**src/rtl/ladybird_pkg.sv**
```systemverilog
// Shared ladybird FIFO types: per-cycle push/pop operation encoding and a ceil-log2 helper.
package ladybird_pkg;

  typedef enum logic [1:0] {OP_NONE, OP_R, OP_W, OP_WR} fifo_op_t;

  function automatic int clog2(input int v);
    int r;
    r = 0;
    for (int i = 0; i < 31; i++) begin
      if ((1 << i) < v) r = i + 1;
    end
    return r;
  endfunction

endpackage

```
**src/rtl/ladybird_fifo_outreg.sv**
```systemverilog
// One-entry valid/ready register stage with flush; data and valid come straight from flops.
// Accepts a new entry when empty or when the held entry is taken in the same cycle.
module ladybird_fifo_outreg
  import ladybird_pkg::*;
#(
  parameter int DATA_W = 8
) (
  input  logic              clk,
  input  logic              anrst,
  input  logic              nrst_i,
  input  logic              flush_i,
  input  logic [DATA_W-1:0] in_data_i,
  input  logic              in_valid_i,
  output logic              in_ready_o,
  output logic [DATA_W-1:0] out_data_o,
  output logic              out_valid_o,
  input  logic              out_ready_i
);

  logic              vld_q, vld_d;
  logic [DATA_W-1:0] dat_q, dat_d;

  assign in_ready_o  = ~vld_q | out_ready_i;
  assign out_valid_o = vld_q;
  assign out_data_o  = dat_q;

  always_comb begin
    vld_d = vld_q;
    dat_d = dat_q;
    if (in_valid_i && in_ready_o) begin
      vld_d = 1'b1;
      dat_d = in_data_i;
    end else if (out_ready_i) begin
      vld_d = 1'b0;
    end
  end

  always_ff @(posedge clk or negedge anrst) begin
    if (!anrst) begin
      vld_q <= 1'b0;
      dat_q <= '0;
    end else if (!nrst_i || flush_i) begin
      vld_q <= 1'b0;
      dat_q <= '0;
    end else begin
      vld_q <= vld_d;
      dat_q <= dat_d;
    end
  end

endmodule

```
**src/rtl/ladybird_level_fifo.sv**
```systemverilog
// Level-reporting FIFO: push at edge N is visible on b_valid after edge N (no write-to-read bypass);
// a_ready/b_valid depend on registers only, so neither side sees a combinational path from the other.
module ladybird_level_fifo
  import ladybird_pkg::*;
#(
  parameter int DEPTH_W   = 5,
  parameter int DATA_W    = 8,
  parameter int AF_THRESH = (2 ** DEPTH_W) - 2,
  parameter int AE_THRESH = 1,
  parameter int OUT_REG   = 0
) (
  input  logic              clk,
  input  logic              anrst,
  input  logic              nrst_i,
  input  logic              flush_i,
  input  logic [DATA_W-1:0] a_data_i,
  input  logic              a_valid_i,
  output logic              a_ready_o,
  output logic [DATA_W-1:0] b_data_o,
  output logic              b_valid_o,
  input  logic              b_ready_i,
  output logic [DEPTH_W:0]  count_o,
  output logic              almost_full_o,
  output logic              almost_empty_o
);

  typedef logic [DEPTH_W:0] cnt_t;

  localparam int RAM_D = 2 ** DEPTH_W;
  localparam int CAP   = RAM_D + ((OUT_REG != 0) ? 1 : 0);
  localparam int AF_C  = (AF_THRESH < 0) ? 0 : ((AF_THRESH > CAP) ? CAP : AF_THRESH);
  localparam int AE_C  = (AE_THRESH < 0) ? 0 : ((AE_THRESH > CAP) ? CAP : AE_THRESH);
  localparam cnt_t CAP_V = cnt_t'(CAP);
  localparam cnt_t AF_V  = cnt_t'(AF_C);
  localparam cnt_t AE_V  = cnt_t'(AE_C);

  if (AF_THRESH < 0 || AF_THRESH > CAP) begin : g_af_range
    $error("ladybird_level_fifo: AF_THRESH outside [0, CAP], clamped");
  end
  if (AE_THRESH < 0 || AE_THRESH > CAP) begin : g_ae_range
    $error("ladybird_level_fifo: AE_THRESH outside [0, CAP], clamped");
  end

  cnt_t              wr_ptr_q, wr_ptr_d, rd_ptr_q, rd_ptr_d, count_q, count_d;
  logic [DATA_W-1:0] mem_q [RAM_D];
  logic [DATA_W-1:0] ram_head;
  logic              push, pop, ram_wr, ram_rd, ram_empty;
  fifo_op_t          op;

  // Pointers carry a wrap bit: equal means empty, so the output-reg path never reads stale RAM.
  assign ram_empty = (wr_ptr_q == rd_ptr_q);
  assign ram_head  = mem_q[rd_ptr_q[DEPTH_W-1:0]];

  assign a_ready_o      = (count_q != CAP_V);
  assign push           = a_valid_i & a_ready_o;
  assign pop            = b_valid_o & b_ready_i;
  assign op             = fifo_op_t'({push, pop});
  assign count_o        = count_q;
  assign almost_full_o  = (count_q >= AF_V);
  assign almost_empty_o = (count_q <= AE_V);

  if (OUT_REG != 0) begin : g_oreg
    logic              or_in_rdy;
    logic [DATA_W-1:0] or_in_dat;

    // With the RAM empty the head register takes the incoming word directly.
    assign or_in_dat = ram_empty ? a_data_i : ram_head;
    assign ram_rd    = or_in_rdy & ~ram_empty;
    assign ram_wr    = push & ~(ram_empty & or_in_rdy);

    ladybird_fifo_outreg #(.DATA_W(DATA_W)) u_outreg (
      .clk         (clk),
      .anrst       (anrst),
      .nrst_i      (nrst_i),
      .flush_i     (flush_i),
      .in_data_i   (or_in_dat),
      .in_valid_i  (push | ~ram_empty),
      .in_ready_o  (or_in_rdy),
      .out_data_o  (b_data_o),
      .out_valid_o (b_valid_o),
      .out_ready_i (b_ready_i)
    );
  end else begin : g_noreg
    assign b_data_o  = ram_head;
    assign b_valid_o = ~ram_empty;
    assign ram_rd    = pop;
    assign ram_wr    = push;
  end

  always_comb begin
    wr_ptr_d = wr_ptr_q + cnt_t'(ram_wr);
    rd_ptr_d = rd_ptr_q + cnt_t'(ram_rd);
    count_d  = count_q;
    case (op)
      OP_W:    count_d = count_q + cnt_t'(1);
      OP_R:    count_d = count_q - cnt_t'(1);
      default: count_d = count_q;
    endcase
  end

  always_ff @(posedge clk or negedge anrst) begin
    if (!anrst) begin
      wr_ptr_q <= '0;
      rd_ptr_q <= '0;
      count_q  <= '0;
      for (int i = 0; i < RAM_D; i++) mem_q[i] <= '0;
    end else if (!nrst_i) begin
      wr_ptr_q <= '0;
      rd_ptr_q <= '0;
      count_q  <= '0;
      for (int i = 0; i < RAM_D; i++) mem_q[i] <= '0;
    end else if (flush_i) begin
      wr_ptr_q <= '0;
      rd_ptr_q <= '0;
      count_q  <= '0;
    end else begin
      wr_ptr_q <= wr_ptr_d;
      rd_ptr_q <= rd_ptr_d;
      count_q  <= count_d;
      if (ram_wr) mem_q[wr_ptr_q[DEPTH_W-1:0]] <= a_data_i;
    end
  end

  a_count_range: assert property (@(posedge clk) disable iff (!anrst) count_q <= CAP_V)
    else $error("ladybird_level_fifo: count above capacity or wrapped below zero");

endmodule
```
**config.mk**
```make
export PLATFORM = ihp-sg13g2
export DESIGN_NAME = ladybird_level_fifo
export DESIGN_NICKNAME = d
export VERILOG_FILES = /design/src/rtl/ladybird_pkg.sv /design/src/rtl/ladybird_fifo_outreg.sv /design/src/rtl/ladybird_level_fifo.sv
export SDC_FILE = /design/constraint.sdc
export NUM_CORES = 1
export LEC_CHECK = 0
export BUFFER_PORTS_ARGS = -buffer_cell sg13g2_buf_2
export CAP_MARGIN = 20
export CORE_MARGIN = 20
export CORE_UTILIZATION = 55
export DETAILED_ROUTE_END_ITERATION = 8
export PLACE_DENSITY = 0.82
export SETUP_SLACK_MARGIN = 0.05
export SLEW_MARGIN = 20
export SYNTH_ARGS = -nofsm -noshare
export SYNTH_HDL_FRONTEND = slang
export SYNTH_SLANG_ARGS = --single-unit
export TNS_END_PERCENT = 50
```
**constraint.sdc**
```tcl
create_clock -name clk -period 1.65 [get_ports clk]
set_input_delay 0.33 -clock clk [delete_from_list [all_inputs] [get_ports clk]]
set_output_delay 0.33 -clock clk [all_outputs]
set_load 0.01 [all_outputs]
```
**ihp-sg13g2_excerpts/config.mk**
```make
# From ihp-sg13g2/config.mk (excerpt)
# The design's config.mk overrides what is set with ?=.
export DONT_USE_CELLS += \
sg13g2_lgcp_1 \
sg13g2_sighold \
sg13g2_slgcp_1 \
sg13g2_dfrbp_2
export IO_PLACER_V ?= Metal2
export IO_PLACER_H ?= Metal3
export CORE_MARGIN ?= 17.5
export PLACE_DENSITY ?= 0.65
export MIN_ROUTING_LAYER    ?= Metal2
export MAX_ROUTING_LAYER    ?= Metal5
```
**ihp-sg13g2_excerpts/tech.lef**
```lef
# From ihp-sg13g2/lef/sg13g2_tech.lef (excerpt)
LAYER Metal1
  TYPE ROUTING ;
  DIRECTION HORIZONTAL ;
  PITCH 0.42 ;
  WIDTH 0.16 ;
END Metal1
LAYER Metal2
  TYPE ROUTING ;
  DIRECTION VERTICAL ;
  PITCH 0.48 ;
  WIDTH 0.20 ;
END Metal2
LAYER Metal3
  TYPE ROUTING ;
  DIRECTION HORIZONTAL ;
  PITCH 0.42 ;
  WIDTH 0.20 ;
END Metal3
LAYER Metal4
  TYPE ROUTING ;
  DIRECTION VERTICAL ;
  PITCH 0.48 ;
  WIDTH 0.20 ;
END Metal4
LAYER Metal5
  TYPE ROUTING ;
  DIRECTION HORIZONTAL ;
  PITCH 0.42 ;
  WIDTH 0.20 ;
END Metal5
# From ihp-sg13g2/lef/sg13g2_stdcell.lef (excerpt)
SITE CoreSite
  CLASS CORE ;
  SIZE 0.48 BY 3.78 ;
END CoreSite
```
**ihp-sg13g2_excerpts/setRC.tcl**
```tcl
# From ihp-sg13g2/setRC.tcl (excerpt)
# Resistance in kohm and capacitance in pF, per um of wire. Final timing uses extracted values instead.
set_layer_rc -layer Metal2 -resistance 2.53519E-03 -capacitance 1.69121E-04
set_layer_rc -layer Metal3 -resistance 1.54329E-03 -capacitance 1.82832E-04
set_layer_rc -layer Metal4 -resistance 6.31424E-04 -capacitance 1.66454E-04
set_layer_rc -layer Metal5 -resistance 6.84051E-04 -capacitance 8.57431E-05
set_wire_rc -signal -resistance 2.07259E-03 -capacitance 1.73072E-04
set_wire_rc -clock -resistance 2.48603E-03 -capacitance 1.44812E-04
```
**ihp-sg13g2_excerpts/cells.lib**
```liberty
/* Excerpt of the cell library that the flow read, with its values unchanged. It holds, for a
   selection of cell families, the type with the most instances after synthesis (run 1). Some cells
   of the worst setup path after layout (run 1) are included. Some of that path's arcs have their
   delay table, with only the index points near the path's slews and loads. Of an arc's conditions,
   only those that set its delay on the path are kept. Further tables are examples, with their first
   few index points only. Other cells, attributes and tables are omitted. */
/* ihp-sg13g2/lib/sg13g2_stdcell_typ_1p20V_25C.lib */
library (sg13g2_stdcell_typ_1p20V_25C) {
  delay_model : table_lookup;
  capacitive_load_unit (1,pf);
  leakage_power_unit : "1pW";
  time_unit : "1ns";
  voltage_unit : "1V";
  nom_temperature : 25;
  nom_voltage : 1.2;
  operating_conditions (sg13g2_stdcell_typ_1p20V_25C) {
    process : 1;
    temperature : 25;
    voltage : 1.2;
  }
  lu_table_template (TIMING_DELAY_7x7ds1) {
    variable_1 : input_net_transition;
    variable_2 : total_output_net_capacitance;
  }
  power_lut_template (passive_POWER_7x1ds1) {
    variable_1 : input_transition_time;
  }
  cell (sg13g2_and2_1) {
    area : 9.072;
    cell_leakage_power : 137.61;
    pin (X) {
      direction : "output";
      function : "(A*B)";
      max_capacitance : 0.3;
    }
    pin (A) {
      direction : "input";
      capacitance : 0.00254256;
      rise_capacitance : 0.00254437;
      fall_capacitance : 0.00254074;
    }
    pin (B) {
      direction : "input";
      capacitance : 0.00253612;
      rise_capacitance : 0.0025895;
      fall_capacitance : 0.00248274;
    }
  }
  cell (sg13g2_buf_1) {
    area : 7.2576;
    cell_leakage_power : 110.317;
    pin (X) {
      direction : "output";
      function : "A";
      max_capacitance : 0.3;
    }
    pin (A) {
      direction : "input";
      capacitance : 0.00226339;
      rise_capacitance : 0.00229273;
      fall_capacitance : 0.00223405;
    }
  }
  cell (sg13g2_buf_16) {
    area : 45.36;
    pin (X) {
      direction : "output";
      function : "A";
      max_capacitance : 4.8;
      timing () {
        related_pin : "A";
        timing_sense : positive_unate;
        timing_type : combinational;
        cell_rise (TIMING_DELAY_7x7ds1) {
          index_1 ("0.0186, 0.0966, 0.174");
          index_2 ("0.001, 0.3744");
          values ( \
            "0.0559696, 0.129942", \
            "0.09361, 0.168776", \
            "0.118026, 0.195208" \
          );
        }
      }
    }
    pin (A) {
      direction : "input";
      capacitance : 0.0170499;
      rise_capacitance : 0.0173358;
      fall_capacitance : 0.016764;
    }
  }
  cell (sg13g2_buf_8) {
    area : 23.5872;
    pin (X) {
      direction : "output";
      function : "A";
      max_capacitance : 2.4;
      timing () {
        related_pin : "A";
        timing_sense : positive_unate;
        timing_type : combinational;
        cell_rise (TIMING_DELAY_7x7ds1) {
          index_1 ("0.0186, 0.0966, 0.174");
          index_2 ("0.001, 0.1872");
          values ( \
            "0.0558704, 0.128711", \
            "0.0936785, 0.167695", \
            "0.118276, 0.194256" \
          );
        }
      }
    }
    pin (A) {
      direction : "input";
      capacitance : 0.00856578;
      rise_capacitance : 0.00870885;
      fall_capacitance : 0.00842272;
    }
  }
  cell (sg13g2_dfrbpq_1) {
    area : 48.9888;
    cell_leakage_power : 510.516;
    pin (Q) {
      direction : "output";
      function : "IQ";
      max_capacitance : 0.3;
    }
    pin (CLK) {
      direction : "input";
      capacitance : 0.00276968;
      rise_capacitance : 0.00296935;
      fall_capacitance : 0.00253673;
      internal_power () {
        rise_power (passive_POWER_7x1ds1) {
          index_1 ("0.0186, 0.0966");
          values ( \
            "0.0110468, 0.0106605" \
          );
        }
      }
    }
    pin (D) {
      direction : "input";
      capacitance : 0.00141962;
      rise_capacitance : 0.00140953;
      fall_capacitance : 0.00142972;
    }
    pin (RESET_B) {
      direction : "input";
      capacitance : 0.00508666;
      rise_capacitance : 0.00509659;
      fall_capacitance : 0.00507838;
    }
    ff (IQ,IQN) {
      clear : "RESET_B'";
      clocked_on : "CLK";
      next_state : "D";
    }
  }
  cell (sg13g2_dfrbpq_2) {
    area : 50.8032;
    pin (Q) {
      direction : "output";
      function : "IQ";
      max_capacitance : 0.6;
      timing () {
        related_pin : "CLK";
        timing_sense : non_unate;
        timing_type : rising_edge;
        cell_rise (TIMING_DELAY_7x7ds1) {
          index_1 ("0.0186, 0.0966");
          index_2 ("0.001, 0.0468");
          values ( \
            "0.167479, 0.239245", \
            "0.205028, 0.276785" \
          );
        }
      }
    }
    pin (CLK) {
      direction : "input";
      capacitance : 0.00277906;
      rise_capacitance : 0.00297907;
      fall_capacitance : 0.00254571;
    }
    pin (D) {
      direction : "input";
      capacitance : 0.00142328;
      rise_capacitance : 0.00141333;
      fall_capacitance : 0.00143324;
    }
    pin (RESET_B) {
      direction : "input";
      capacitance : 0.00513072;
      rise_capacitance : 0.00514108;
      fall_capacitance : 0.00512209;
    }
    ff (IQ,IQN) {
      clear : "RESET_B'";
      clocked_on : "CLK";
      next_state : "D";
    }
  }
  cell (sg13g2_mux2_1) {
    area : 18.144;
    cell_leakage_power : 246.339;
    pin (X) {
      direction : "output";
      function : "(!S*A0)+(S*A1)";
      max_capacitance : 0.3;
      timing () {
        related_pin : "A1";
        timing_sense : positive_unate;
        timing_type : combinational;
        cell_fall (TIMING_DELAY_7x7ds1) {
          index_1 ("0.0966, 0.174, 0.3294");
          index_2 ("0.001, 0.0234");
          values ( \
            "0.128675, 0.204437", \
            "0.152699, 0.230586", \
            "0.188545, 0.271794" \
          );
        }
      }
    }
    pin (A0) {
      direction : "input";
      capacitance : 0.00278055;
      rise_capacitance : 0.00282301;
      fall_capacitance : 0.00273808;
    }
    pin (A1) {
      direction : "input";
      capacitance : 0.00288461;
      rise_capacitance : 0.0029269;
      fall_capacitance : 0.00284232;
    }
    pin (S) {
      direction : "input";
      capacitance : 0.00505031;
      rise_capacitance : 0.00509659;
      fall_capacitance : 0.00500403;
    }
  }
  cell (sg13g2_mux4_1) {
    area : 38.1024;
    pin (X) {
      direction : "output";
      function : "(A0*(!S0*!S1))+(A1*(S0*!S1))+(A2*(!S0*S1))+(A3*(S0*S1))";
      max_capacitance : 0.3;
      timing () {
        related_pin : "A0";
        timing_sense : positive_unate;
        timing_type : combinational;
        cell_fall (TIMING_DELAY_7x7ds1) {
          index_1 ("0.0186, 0.0966, 0.174");
          index_2 ("0.001, 0.0234, 0.039");
          values ( \
            "0.160107, 0.239196, 0.27888", \
            "0.191998, 0.271473, 0.310727", \
            "0.216852, 0.296916, 0.336302" \
          );
        }
      }
      timing () {
        related_pin : "S0";
        timing_sense : negative_unate;
        timing_type : combinational;
        when : "(A2 * !A3 * S1)";
        cell_fall (TIMING_DELAY_7x7ds1) {
          index_1 ("0.0186, 0.0966, 0.174");
          index_2 ("0.001, 0.0234");
          values ( \
            "0.194835, 0.275779", \
            "0.234428, 0.315231", \
            "0.259685, 0.3404" \
          );
        }
      }
    }
    pin (A0) {
      direction : "input";
      capacitance : 0.0027824;
      rise_capacitance : 0.00282588;
      fall_capacitance : 0.00273892;
    }
    pin (A1) {
      direction : "input";
      capacitance : 0.00275974;
      rise_capacitance : 0.00280055;
      fall_capacitance : 0.00271894;
    }
    pin (A2) {
      direction : "input";
      capacitance : 0.00278105;
      rise_capacitance : 0.0028228;
      fall_capacitance : 0.0027393;
    }
    pin (A3) {
      direction : "input";
      capacitance : 0.00284281;
      rise_capacitance : 0.00288339;
      fall_capacitance : 0.00280222;
    }
    pin (S0) {
      direction : "input";
      capacitance : 0.00824878;
      rise_capacitance : 0.00983066;
      fall_capacitance : 0.0066669;
    }
    pin (S1) {
      direction : "input";
      capacitance : 0.00501805;
      rise_capacitance : 0.0050733;
      fall_capacitance : 0.0049628;
    }
  }
}
```
---- After elaboration in Yosys (flattened, before gate mapping) ----
Cells that the tools add are included.
operators by class
  reductions and logical operators ........ 2
  eq/ne operators ......................... 7
  muxes and demuxes ....................... 16
  bitwise logic cells ..................... 5
  $lt $le $gt $ge ......................... 5
  $add $sub $neg .......................... 4
operators by type and width
  cell                   count
  $mux W256              3
  $bwmux W256            1
  $bmux W8 S5            1
  $demux W8 S5           1
  $mux W6                6
  $mux W8                3
  $add A6 B1 Y6          2
  $ge A6 B6 Y1 const B   2
  $not A5 Y6             2
  $pmux W6 S2            1
  $add A6 B1 Y6 const B  1
  $eq A6 B6 Y1           1
  $ge A6 B5 Y1 const B   1
  $le A6 B1 Y1 const B   1
  $lt A6 B1 Y1 const B   1
  $ne A6 B6 Y1 const B   1
  $sub A6 B1 Y6 const B  1
  $ne A4 B1 Y1 const B   1
  $and A1 B1 Y1          2
  $eq A2 B1 Y1 const B   1
  $eq A2 B2 Y1 const B   1
  $ne A2 B1 Y1 const B   1
  $ne A2 B2 Y1 const B   1
  $reduce_and A2 Y1      1
  2 further kinds        2
storage, ports and cells
  output and inout port bits .............. 18
  logic and storage cells ................. 74
  bits in registers ....................... 274
  bits of input ports ..................... 14

---- Logic depth before layout (Yosys ltp) ----
Gate-level depths: netlist (run 1).
  depth after elaboration ................. 9
  mapped depth ............................ 10
  gate-level depth less buffers ........... 6

---- Worst setup path before layout (run 1) ----
Ideal clock, no wire load.
  path kind ............................... register to output
  start ................................... reg rd_ptr_q[2]
  end ..................................... out b_data_o[3]
  cell stages (with the launch flop) ...... 7
  required time ........................... 1.320 ns
  arrival ................................. 1.127 ns
  slack ................................... 0.193 ns
  path through ............................ dfrbpq_1 > buf_1 > buf_4 > buf_2 > mux4_1 > mux4_1 > mux2_1
between the ends
  cells in the longest elaborated chain, start to end .. 4
ends and longest elaborated chain
  element                                     line                        source
  start, declared                             ladybird_level_fifo.sv:44   cnt_t wr_ptr_q, wr_ptr_d, rd_ptr_q, rd_ptr_d, count_q, count_d;
  start signal, assigned                      ladybird_level_fifo.sv:118  rd_ptr_q <= rd_ptr_d;
  $not A5 Y6 (implied by the code)            ladybird_level_fifo.sv:52   assign ram_head = mem_q[rd_ptr_q[DEPTH_W-1:0]];
  $bmux W8 S5                                 ladybird_level_fifo.sv:52
  $mux W8 (implied by the code) (2 in a row)  ladybird_level_fifo.sv:52
  end, declared                               ladybird_level_fifo.sv:19   output logic [DATA_W-1:0] b_data_o,
Every way passes these cells. The select of a mux whose other input is x is not followed.

---- Worst setup path in the final report (run 1) ----
  start ................................... reg rd_ptr_q[2]
  end ..................................... out b_data_o[0]
The elaborated chain is that of the path after synthesis.

---- The excerpt's cells in the synthesized netlist (run 1) ----
instances and area
  library cell      count  total area (um^2)
  dfrbpq_1          274    13422.9
  mux2_1            270    4898.9
  and2_1            268    2431.3
  mux4_1            79     3010.1
  buf_1             76     551.6
  buf_8             22     518.9
  buf_16            2      90.7
  other types (30)  203    2112.0
  all cells         1194   27036.4

---- Cell delays on the worst setup path of the routed design (run 1) ----
With extracted wires. A load is pins plus wire; the timer also models wire resistance, so a delay can differ from the table's value at that load.
start of the path
  path kind ............................... register to output
  launch clock arrival .................... 0.3010 ns
arc by arc
  library cell  timing arc  transitions   wire delay to the input (ns)  input slew (ns)  fanout  output load (pF)  arc delay (ns)
  dfrbpq_2      CLK to Q    rise to rise  0.0000                        0.0263           4       0.0462            0.2414
  buf_8         A to X      rise to rise  0.0010                        0.1023           5       0.0805            0.1262
  buf_16        A to X      rise to rise  0.0015                        0.0542           7       0.0716            0.0866
  mux4_1        S0 to X     rise to fall  0.0020                        0.0321           1       0.0160            0.2559
  mux4_1        A0 to X     fall to fall  0.0003                        0.0793           1       0.0227            0.2612
  mux2_1        A1 to X     fall to fall  0.0008                        0.1010           1       0.0087            0.1560
  buf_2         A to X      fall to fall  0.0001                        0.0510           1       0.0137            0.0932
at the end point
  arrival ................................. 1.5275 ns
  required time ........................... 1.3200 ns
  slack ................................... -0.2075 ns

==> flow_summary.toml, run 1 <==
[run_status]
outcome = "finished with violations"
violations = "setup timing"

[layout]
drive_gt1_frac = 0.1403
layout.nets = 1407
num_antenna_cells = 0
synthToLayoutAreaGrowth_pct = 12.66
design_area_sq_um = 30460
final_cell_mix = "dfrbpq_1 (271), mux2_1 (270), and2_1 (268)"
final_common_cell = "dfrbpq_1"

[sta]
finalSetupViolations = 8
min_period_over_period = 1.126
rsz0062_at_grt = "true"
worstMarginPinSlew_ns = 0.5944
fin_crit_ns = 1.858
fin_ws_ns = -0.2075
relSlewSlack = 0.7629
slew_viol_final = 0
setup_tns_ns = -1.439
drv_fanout = 0
final_hold_viol_count = 0
clock_skew_ns = 0.01011
max_freq_mhz = 538.3

[worst_setup_path]
crit_fanout = 7
cp.required_ns = 1.32
start_kind = "flop"
worstSetupEndpointType = "primary output"
critPathKind = "flop to primary output"
reg2reg_setup_slack_ns = 0.12
r2r_start = "wr_ptr_q[2]"
critPathArrivalTime_ns = 1.53
critPathLaunch = "rd_ptr_q[2]"

[global_routing]
first_global_vias = 10350
grt_max_degree = 9
antenna_found_initial = 0
overflow = 0
grt.total_usage = 0.09373
grt_pass1_wl_um = 76020

[drt]
wl_um = 49760
first_pass_iters = 5
drt-metal2-wl_um = 25830
num_vias = 9822
avgViaCountPerCell = 7.031
ant_nets = 0
wl_per_cell_um = 35.62
drtIter0Drc = 612
top_layer_used = "Metal5"
drc = 0
wl_metal4_um = 1805
metal3_length_um = 22120

[clock_network]
cts_buffer_depth = 3
cts_sinks = 274
cts_inserted_buffers = 44
cts_tree = "done"
htree_levels = 3
clkLatencyLatePin_ns = 0.31
root_buffer = "buf_8"
cts_hold_buf = 0
clk_transition_reported_paths_ns = 0.03

[floorplanning]
rows = 57
tapCellCount = 0
die-area_sq_um = 68490
io_pins = 32
initial_core_util = 0.5671
die_y_um = 261.7
die_w_um = 261.7
core_sq_um = 47680

[power]
leakage_nw = 1322
vdd.ir_drop.worst_mv = 8.110
p_per_area_nw_per_um2 = 510.1

[logic_synthesis]
synth_cell_types = 37
ys_seq_elements = 274
avgSynthCellArea_sq_um = 22.64
synth_fp_nets = 1208
synthCells = 1194
ys_warn_count = 1
synth_ff_type = "dfrbpq_1"
synth_area_sq_um = 27040
yosysSeqAreaShare = 0.4965

[min_path]
min_path_type = "input pin to async pin"

[place]
place_area_sq_um = 27830
port_buffers = 31
dp_hpwl_um = 35170
gp_congestion = 0.4764

[job]
drv_cap = 0
cells by family (layout without fill, tap and decap cells):
logic type / Yosys count / count (layout) / share of synthesized area
xor+xnor: 15 / 15 / 0.008053
compound gates: 14 / 14 / 0.005771
flops: 274 / 274 / 0.4965
simple gates: 394 / 394 / 0.1343
mux: 349 / 349 / 0.2925
buf+inv: 148 / 351 / 0.06288
final timing paths:
path	to	cells after the start
max	b_data_o[0]	6
min	mem_q[83]	1
max reg2reg	mem_q[101]	4
min reg2reg	wr_ptr_q[5]	2
max in group asynchronous	mem_q[113]	3
min in group clk	wr_ptr_q[5]	2
final cells by class:
class / count / area [sq um]
Clock buffer: 50 / 2072
Multi-Input combinational cell: 772 / 11930
Fill cell: 2094 / 17220
Sequential cell: 274 / 13430
Timing Repair Buffer: 293 / 2972
Inverter: 8 / 56.25
flip-flops by register name (all words and copies together), names as in the netlist:
name and count:
wr_ptr_q 6, mem_q 256, rd_ptr_q 6, count_o 6
cells in the mapped netlist (2+ instances only):
library cell  count  area share
a21o_1            2     0.00094
a21oi_1           7      0.0023
a21oi_2           2      0.0011
a221oi_1          2      0.0011
and2_1          268       0.090
and3_1            2     0.00094
buf_1            76       0.020
buf_16            2      0.0034
buf_2            18      0.0060
buf_4            22       0.012
buf_8            22       0.019
dfrbpq_1        274        0.50
inv_1             7      0.0014
mux2_1          270        0.18
mux4_1           79        0.11
nand2_1          16      0.0043
nand2b_1          8      0.0027
nand3_1          27      0.0091
nand3b_1          2     0.00094
nand4_1          12      0.0048
nor2_1           18      0.0048
nor2_2            3      0.0012
nor2b_1           5      0.0017
nor3_1           17      0.0057
nor3_2            2      0.0012
nor4_1            3      0.0012
or4_1             5      0.0027
xnor2_1          14      0.0075
power by group:
part / switching, mW / internal, mW
logic: 0.331 / 0.204
clock network: 1.98 / 3.99
registers: 0.00891 / 9.02
total: 2.32 / 13.2
metal layers:
layer,GRT usage,vias to the layer above
Metal3,0.1483,261
Metal5,0,-
Metal1,-,4858
Metal4,0.003083,2
Metal2,0.2326,4701
per-stage QoR:
step	utilization	hold slack, ns	cells	power [mW]	setup WS [ns]
4_1_cts	0.6351	0.3151	1392	15.52	-0.2180
2_1_floorplan	-	0.3081	1194	9.370	0.1933
5_1_grt	0.6388	0.3179	1397	15.80	-0.2766
3_3_place_gp	0.5838	0.3284	1331	9.597	-0.06481
3_5_place_dp	0.5838	0.3309	1331	9.608	-0.09516
6_report	0.6388	0.3371	1397	15.54	-0.2075
critical path, cell delays in order, from the launching register on:
cell      delay, ns
dfrbpq_2       0.24
buf_8          0.13
buf_16         0.09
mux4_1         0.26
mux4_1         0.26
mux2_1         0.16
buf_2          0.09
repair_timing:
action / in CTS / in global routing
setup endpoints to repair: 53 / 34
pin swaps: 5 / 5
setup buffers: 11 / 5
gates resized for setup: 28 / 15
Note: power is estimated with default switching activity, not from simulation.
==> run 2, diff against run 1 <==
--- a/config.mk
+++ b/config.mk
@@ -11,6 +11,7 @@
 export CORE_UTILIZATION = 55
 export DETAILED_ROUTE_END_ITERATION = 8
 export PLACE_DENSITY = 0.82
+export REMOVE_ABC_BUFFERS = 1
 export SETUP_SLACK_MARGIN = 0.05
 export SLEW_MARGIN = 20
 export SYNTH_ARGS = -nofsm -noshare
==> run 2 against run 1 <==
Net effect:
- the run still ends with setup timing unresolved
- first-iteration DRC count up 0.98%
- final area fell by 0.48%
- clock skew hardly changed
- core utilization down 0.30 points
- critical path depth stayed put
- sequential share of layout area up 0.22 points
- largest cell class unchanged
==> flow_summary.toml, run 2 (same netlist as run 1, synthesis figures left out) <==
[drt]
ant_nets = 0
wl_um = 50950
drt-metal2-wl_um = 26280
drc = 0
first_pass_iters = 5
avgViaCountPerCell = 7.099
wl_metal4_um = 1925
wl_per_cell_um = 37.06
num_vias = 9761
drtIter0Drc = 618
metal3_length_um = 22690

[sta]
fin_ws_ns = -0.1844
max_freq_mhz = 545.1
final_hold_viol_count = 0
worstMarginPinSlew_ns = 0.5380
finalSetupViolations = 8
fin_crit_ns = 1.834
relSlewSlack = 0.7854
slew_viol_final = 0
drv_fanout = 0
rsz0062_at_grt = "true"
min_period_over_period = 1.112
clock_skew_ns = 0.01028

[worst_setup_path]
start_kind = "flop"
critPathKind = "flop to primary output"
cp.required_ns = 1.32
r2r_start = "wr_ptr_q[2]"
reg2reg_to = "mem_q[117]"
cp_slowest_cell = "mux4_1"
ff2ff_path_depth = 4
crit_chain = "buf_16 -> buf_8 -> mux4_1 -> mux4_1 -> mux2_1 -> buf_2"
slowest_delay_ns = 0.27
critPathArrivalTime_ns = 1.50
crit_top_cell = "mux4_1"
reg2reg_setup_slack_ns = 0.09
crit_fanout = 7
worstSetupEndpointType = "primary output"

[clock_network]
cts_tree = "done"
cts_sinks = 274
htree_levels = 3
cts_inserted_buffers = 44
cts_buffer_depth = 3
clkLatencyLatePin_ns = 0.31
clk_transition_reported_paths_ns = 0.03
root_buffer = "buf_8"

[layout]
largest_reg_flops = 256
layout.nets = 1385
final_cell_mix = "mux2_1 (270), dfrbpq_1 (270), and2_1 (267)"
synthToLayoutAreaGrowth_pct = 12.12
num_antenna_cells = 0
drive_gt1_frac = 0.1476
top_register = "mem_q"
nFillCells = 2072

[power]
vdd.ir_drop.worst_mv = 6.174
total_power_mw = 15.59
leakage_nw = 1337
p_per_area_nw_per_um2 = 514.3

[min_path]
hold_path_end = "wr_ptr_q[5]"
min_from = "wr_ptr_q[5]"
worstHoldPathCells = 2
min_path_type = "flop to flop"

[place]
post-place-ws_ns = -0.09430
port_buffers = 31
gp_congestion = 0.4820
dp_hpwl_um = 35250

[global_routing]
grt.total_usage = 0.09502
grt_pass1_wl_um = 76440
antenna_found_initial = 0
grt_max_degree = 9
first_global_vias = 10250
overflow = 0

[floorplanning]
die_y_um = 261.7
core_sq_um = 47680
die_w_um = 261.7
io_pins = 32
rows = 57
initial_core_util = 0.5671
die-area_sq_um = 68490
tapCellCount = 0

[run_status]
outcome = "finished with violations"
violations = "setup timing"

[job]
drv_cap = 0
-- run 2: worst max path at each step --
stage | from | end | slack (ns) | cells after the start
3_5_place_dp | rd_ptr_q[0] | b_data_o[3] | -0.09 | 6
3_3_place_gp | rd_ptr_q[0] | b_data_o[3] | -0.11 | 6
4_1_cts | rd_ptr_q[2] | b_data_o[6] | -0.21 | 6
6_report | rd_ptr_q[2] | b_data_o[1] | -0.18 | 6
2_1_floorplan | rd_ptr_q[2] | b_data_o[0] | -1.09 | 3
5_1_grt | rd_ptr_q[2] | b_data_o[0] | -0.29 | 6
-- run 2: per-layer routing --
metal,track usage,up-vias,part of all wire
Metal4,0.002454,10,0.038
Metal5,0,-,0.0012
Metal2,0.2343,4635,0.52
Metal3,0.1521,291,0.45
Metal1,-,4825,-
-- run 2: area by class of cell --
class | instances | area [sq um] | share of cell area
Sequential cell | 274 | 13430 | 0.4430
Multi-Input combinational cell | 772 | 11930 | 0.3935
Timing Repair Buffer | 271 | 2825 | 0.09319
Clock buffer | 50 | 2072 | 0.06835
Inverter | 8 | 56.25 | 0.001856
-- run 2: worst max-delay path: cells and delay by family (launching register included) --
family	cells	cell delay, ns
flip-flops	1	0.22
buffers and inverters	3	0.28
multiplexers	3	0.68
-- run 2: metrics by stage --
stage / util / setup TNS (ns) / hold WS, ns / cell area [sq um] / cells
global placement: 0.5797 / -1.590 / 0.3181 / 27640 / 1303
floorplan: - / -21.80 / 0.3081 / 25390 / 1054
finish: 0.6358 / -1.350 / 0.3427 / 30310 / 1375
detailed placement: 0.5799 / -2.193 / 0.3266 / 27650 / 1304
global route: 0.6358 / -2.138 / 0.3500 / 30310 / 1375
CTS: 0.6326 / -1.511 / 0.3394 / 30160 / 1369
-- run 2: repair_timing --
item / 4_1_cts / 5_1_grt
hold buffers: 0 / 0
pin swaps: 2 / 9
setup endpoints to repair: 41 / 80
resized for setup: 30 / 12
setup buffers: 15 / 6
hold endpoints to repair: 0 / 0
-- run 2: power by group --
part | switching, mW | internal, mW
registers | 0.00874 | 9.02
logic | 0.341 | 0.204
clock network | 2.02 | 3.99
==> run 3, diff against run 2 <==
--- a/config.mk
+++ b/config.mk
@@ -7,12 +7,13 @@
 export LEC_CHECK = 0
 export BUFFER_PORTS_ARGS = -buffer_cell sg13g2_buf_2
 export CAP_MARGIN = 20
-export CORE_MARGIN = 20
+export CORE_MARGIN = 22
 export CORE_UTILIZATION = 55
 export DETAILED_ROUTE_END_ITERATION = 8
+export GPL_TIMING_DRIVEN = 0
 export PLACE_DENSITY = 0.82
 export REMOVE_ABC_BUFFERS = 1
-export SETUP_SLACK_MARGIN = 0.05
+export SETUP_SLACK_MARGIN = 0.1
 export SLEW_MARGIN = 20
 export SYNTH_ARGS = -nofsm -noshare
 export SYNTH_HDL_FRONTEND = slang
==> run 3 against run 2 <==
Net effect:
- the run still ends with setup timing unresolved
- final area grew 1.4%
- largest cell class unchanged
- via count grew 5.1%
- die area grew 3.1%
- routed wire length grew 8.5%
- clock power grew 0.8%
- highest routed layer unchanged
- total power grew 0.38%
==> flow_summary.toml, run 3 (same netlist as run 1, synthesis figures left out) <==
[run_status]
outcome = "finished with violations"
violations = "setup timing"

[sta]
slew_viol_final = 0
drv_fanout = 0
setup_tns_ns = -2.172
final_hold_viol_count = 0
relSlewSlack = 0.8596
worstMarginPinSlew_ns = 0.3521
max_freq_mhz = 515.7
fin_ws_ns = -0.2891
holdWs_ns = 0.3425
rsz0062_at_grt = "true"
clock_skew_ns = 0.008421
fin_crit_ns = 1.939
min_period_over_period = 1.175
finalSetupViolations = 13

[clock_network]
root_buffer = "buf_8"
cts_tree = "done"
cts_hold_buf = 0
clkLatencyLatePin_ns = 0.31
cts_buffer_depth = 3
clk_transition_reported_paths_ns = 0.03
cts_sinks = 274
htree_levels = 3
cts_inserted_buffers = 44

[min_path]
worstHoldPathCells = 2
min_path_type = "flop to flop"
hold_path_end = "wr_ptr_q[5]"
min_from = "wr_ptr_q[5]"

[global_routing]
grt.total_usage = 0.09842
grt_max_degree = 9
first_global_vias = 10540
grt_pass1_wl_um = 80040
overflow = 0
antenna_found_initial = 0

[drt]
first_pass_iters = 5
drc = 0
avgViaCountPerCell = 7.478
ant_nets = 0
wl_per_cell_um = 40.31
num_vias = 10260
drtIter0Drc = 735
wl_um = 55300

[worst_setup_path]
slowest_delay_ns = 0.27
crit_chain = "buf_8 -> buf_16 -> buf_16 -> mux4_1 -> mux4_1 -> mux2_2 -> buf_8"
cp_slowest_cell = "mux4_1"
crit_fanout = 8
reg2reg_setup_slack_ns = -0.07
critPathKind = "flop to primary output"
critPathArrivalTime_ns = 1.61
cp_top_family = "multiplexers"
cp.required_ns = 1.32
reg2reg_to = "count_o[3]"
start_kind = "flop"
worstSetupEndpointType = "primary output"
r2r_start = "rd_ptr_q[0]"
worst-path-buf-inv = 4
ff2ff_path_depth = 12

[place]
post-place-ws_ns = -0.7991
gp_congestion = 0.4624
port_buffers = 31
dp_hpwl_um = 36420
place_area_sq_um = 26980

[floorplanning]
die-area_sq_um = 70600
io_pins = 32
die_y_um = 265.7
tapCellCount = 0
rows = 58
core_sq_um = 48510
initial_core_util = 0.5573
die_w_um = 265.7

[layout]
top_register = "mem_q"
largest_reg_flops = 256
num_antenna_cells = 0
synthToLayoutAreaGrowth_pct = 13.70
layout.nets = 1382
drive_gt1_frac = 0.1443
design_area_sq_um = 30740
final_cell_mix = "mux2_1 (269), dfrbpq_1 (269), and2_1 (268)"

[job]
drv_cap = 0

[power]
vdd.ir_drop.worst_mv = 8.266
p_per_area_nw_per_um2 = 509.1
leakage_nw = 1388
total_power_mw = 15.65
[run 3: worst min-delay path: cells and delay by family, from the launching register on]
family                    cells  cell delay (ns)
xor gates and xnor gates      1             0.09
DFF                           1             0.20
and+or+nand+nor               1             0.03
[run 3: area by class of cell]
type                       instances  area, sq um
fill                            2035        17770
multi-input combinational        772        12040
timing repair buffer             268         3137
clock buffer                      50         2072
inverter                           8        58.06
sequential                       274        13430
[run 3: what timing repair did]
| item | in CTS | in global routing |
|---|---|---|
| endpoints found under the hold margin | 0 | 0 |
| endpoints found under the setup margin | 279 | 194 |
| gates resized for setup | 111 | 20 |
| pin swaps | 32 | 22 |
| setup buffers | 29 | 30 |
[run 3: report_power, final]
part / internal [mW] / total [mW] / switching [mW]
Combinational: 0.192 / 0.556 / 0.364
Clock: 4.00 / 6.07 / 2.07
Sequential: 9.02 / 9.03 / 0.0104
Total: 13.2 / 15.6 / 2.44
[run 3: worst max path at each step]
stage                     slack, ns     endpoint         from  depth (start not counted)
after floorplan               -1.09  b_data_o[0]  rd_ptr_q[2]                          3
after global placement        -2.28     mem_q[8]        anrst                          1
after detailed placement      -0.80  b_data_o[2]  rd_ptr_q[2]                          7
after CTS                     -0.28  b_data_o[1]  rd_ptr_q[0]                          7
after global routing          -0.37  b_data_o[2]  rd_ptr_q[0]                          7
final                         -0.29  b_data_o[2]  rd_ptr_q[0]                          7
[run 3: routing by layer]
metal   up-vias  track usage  routed length (um)
Metal1     4828            -                   -
Metal2     5078       0.2419               28560
Metal4        8     0.001803                2336
Metal3      346       0.1580               24350
Metal5        -    0.0008874                  57
[run 3: stage by stage]
stage	cells	util
floorplan	1054	-
global placement	1085	0.5292
detailed placement	1265	0.5561
CTS	1343	0.6219
global route	1372	0.6337
finish	1372	0.6337
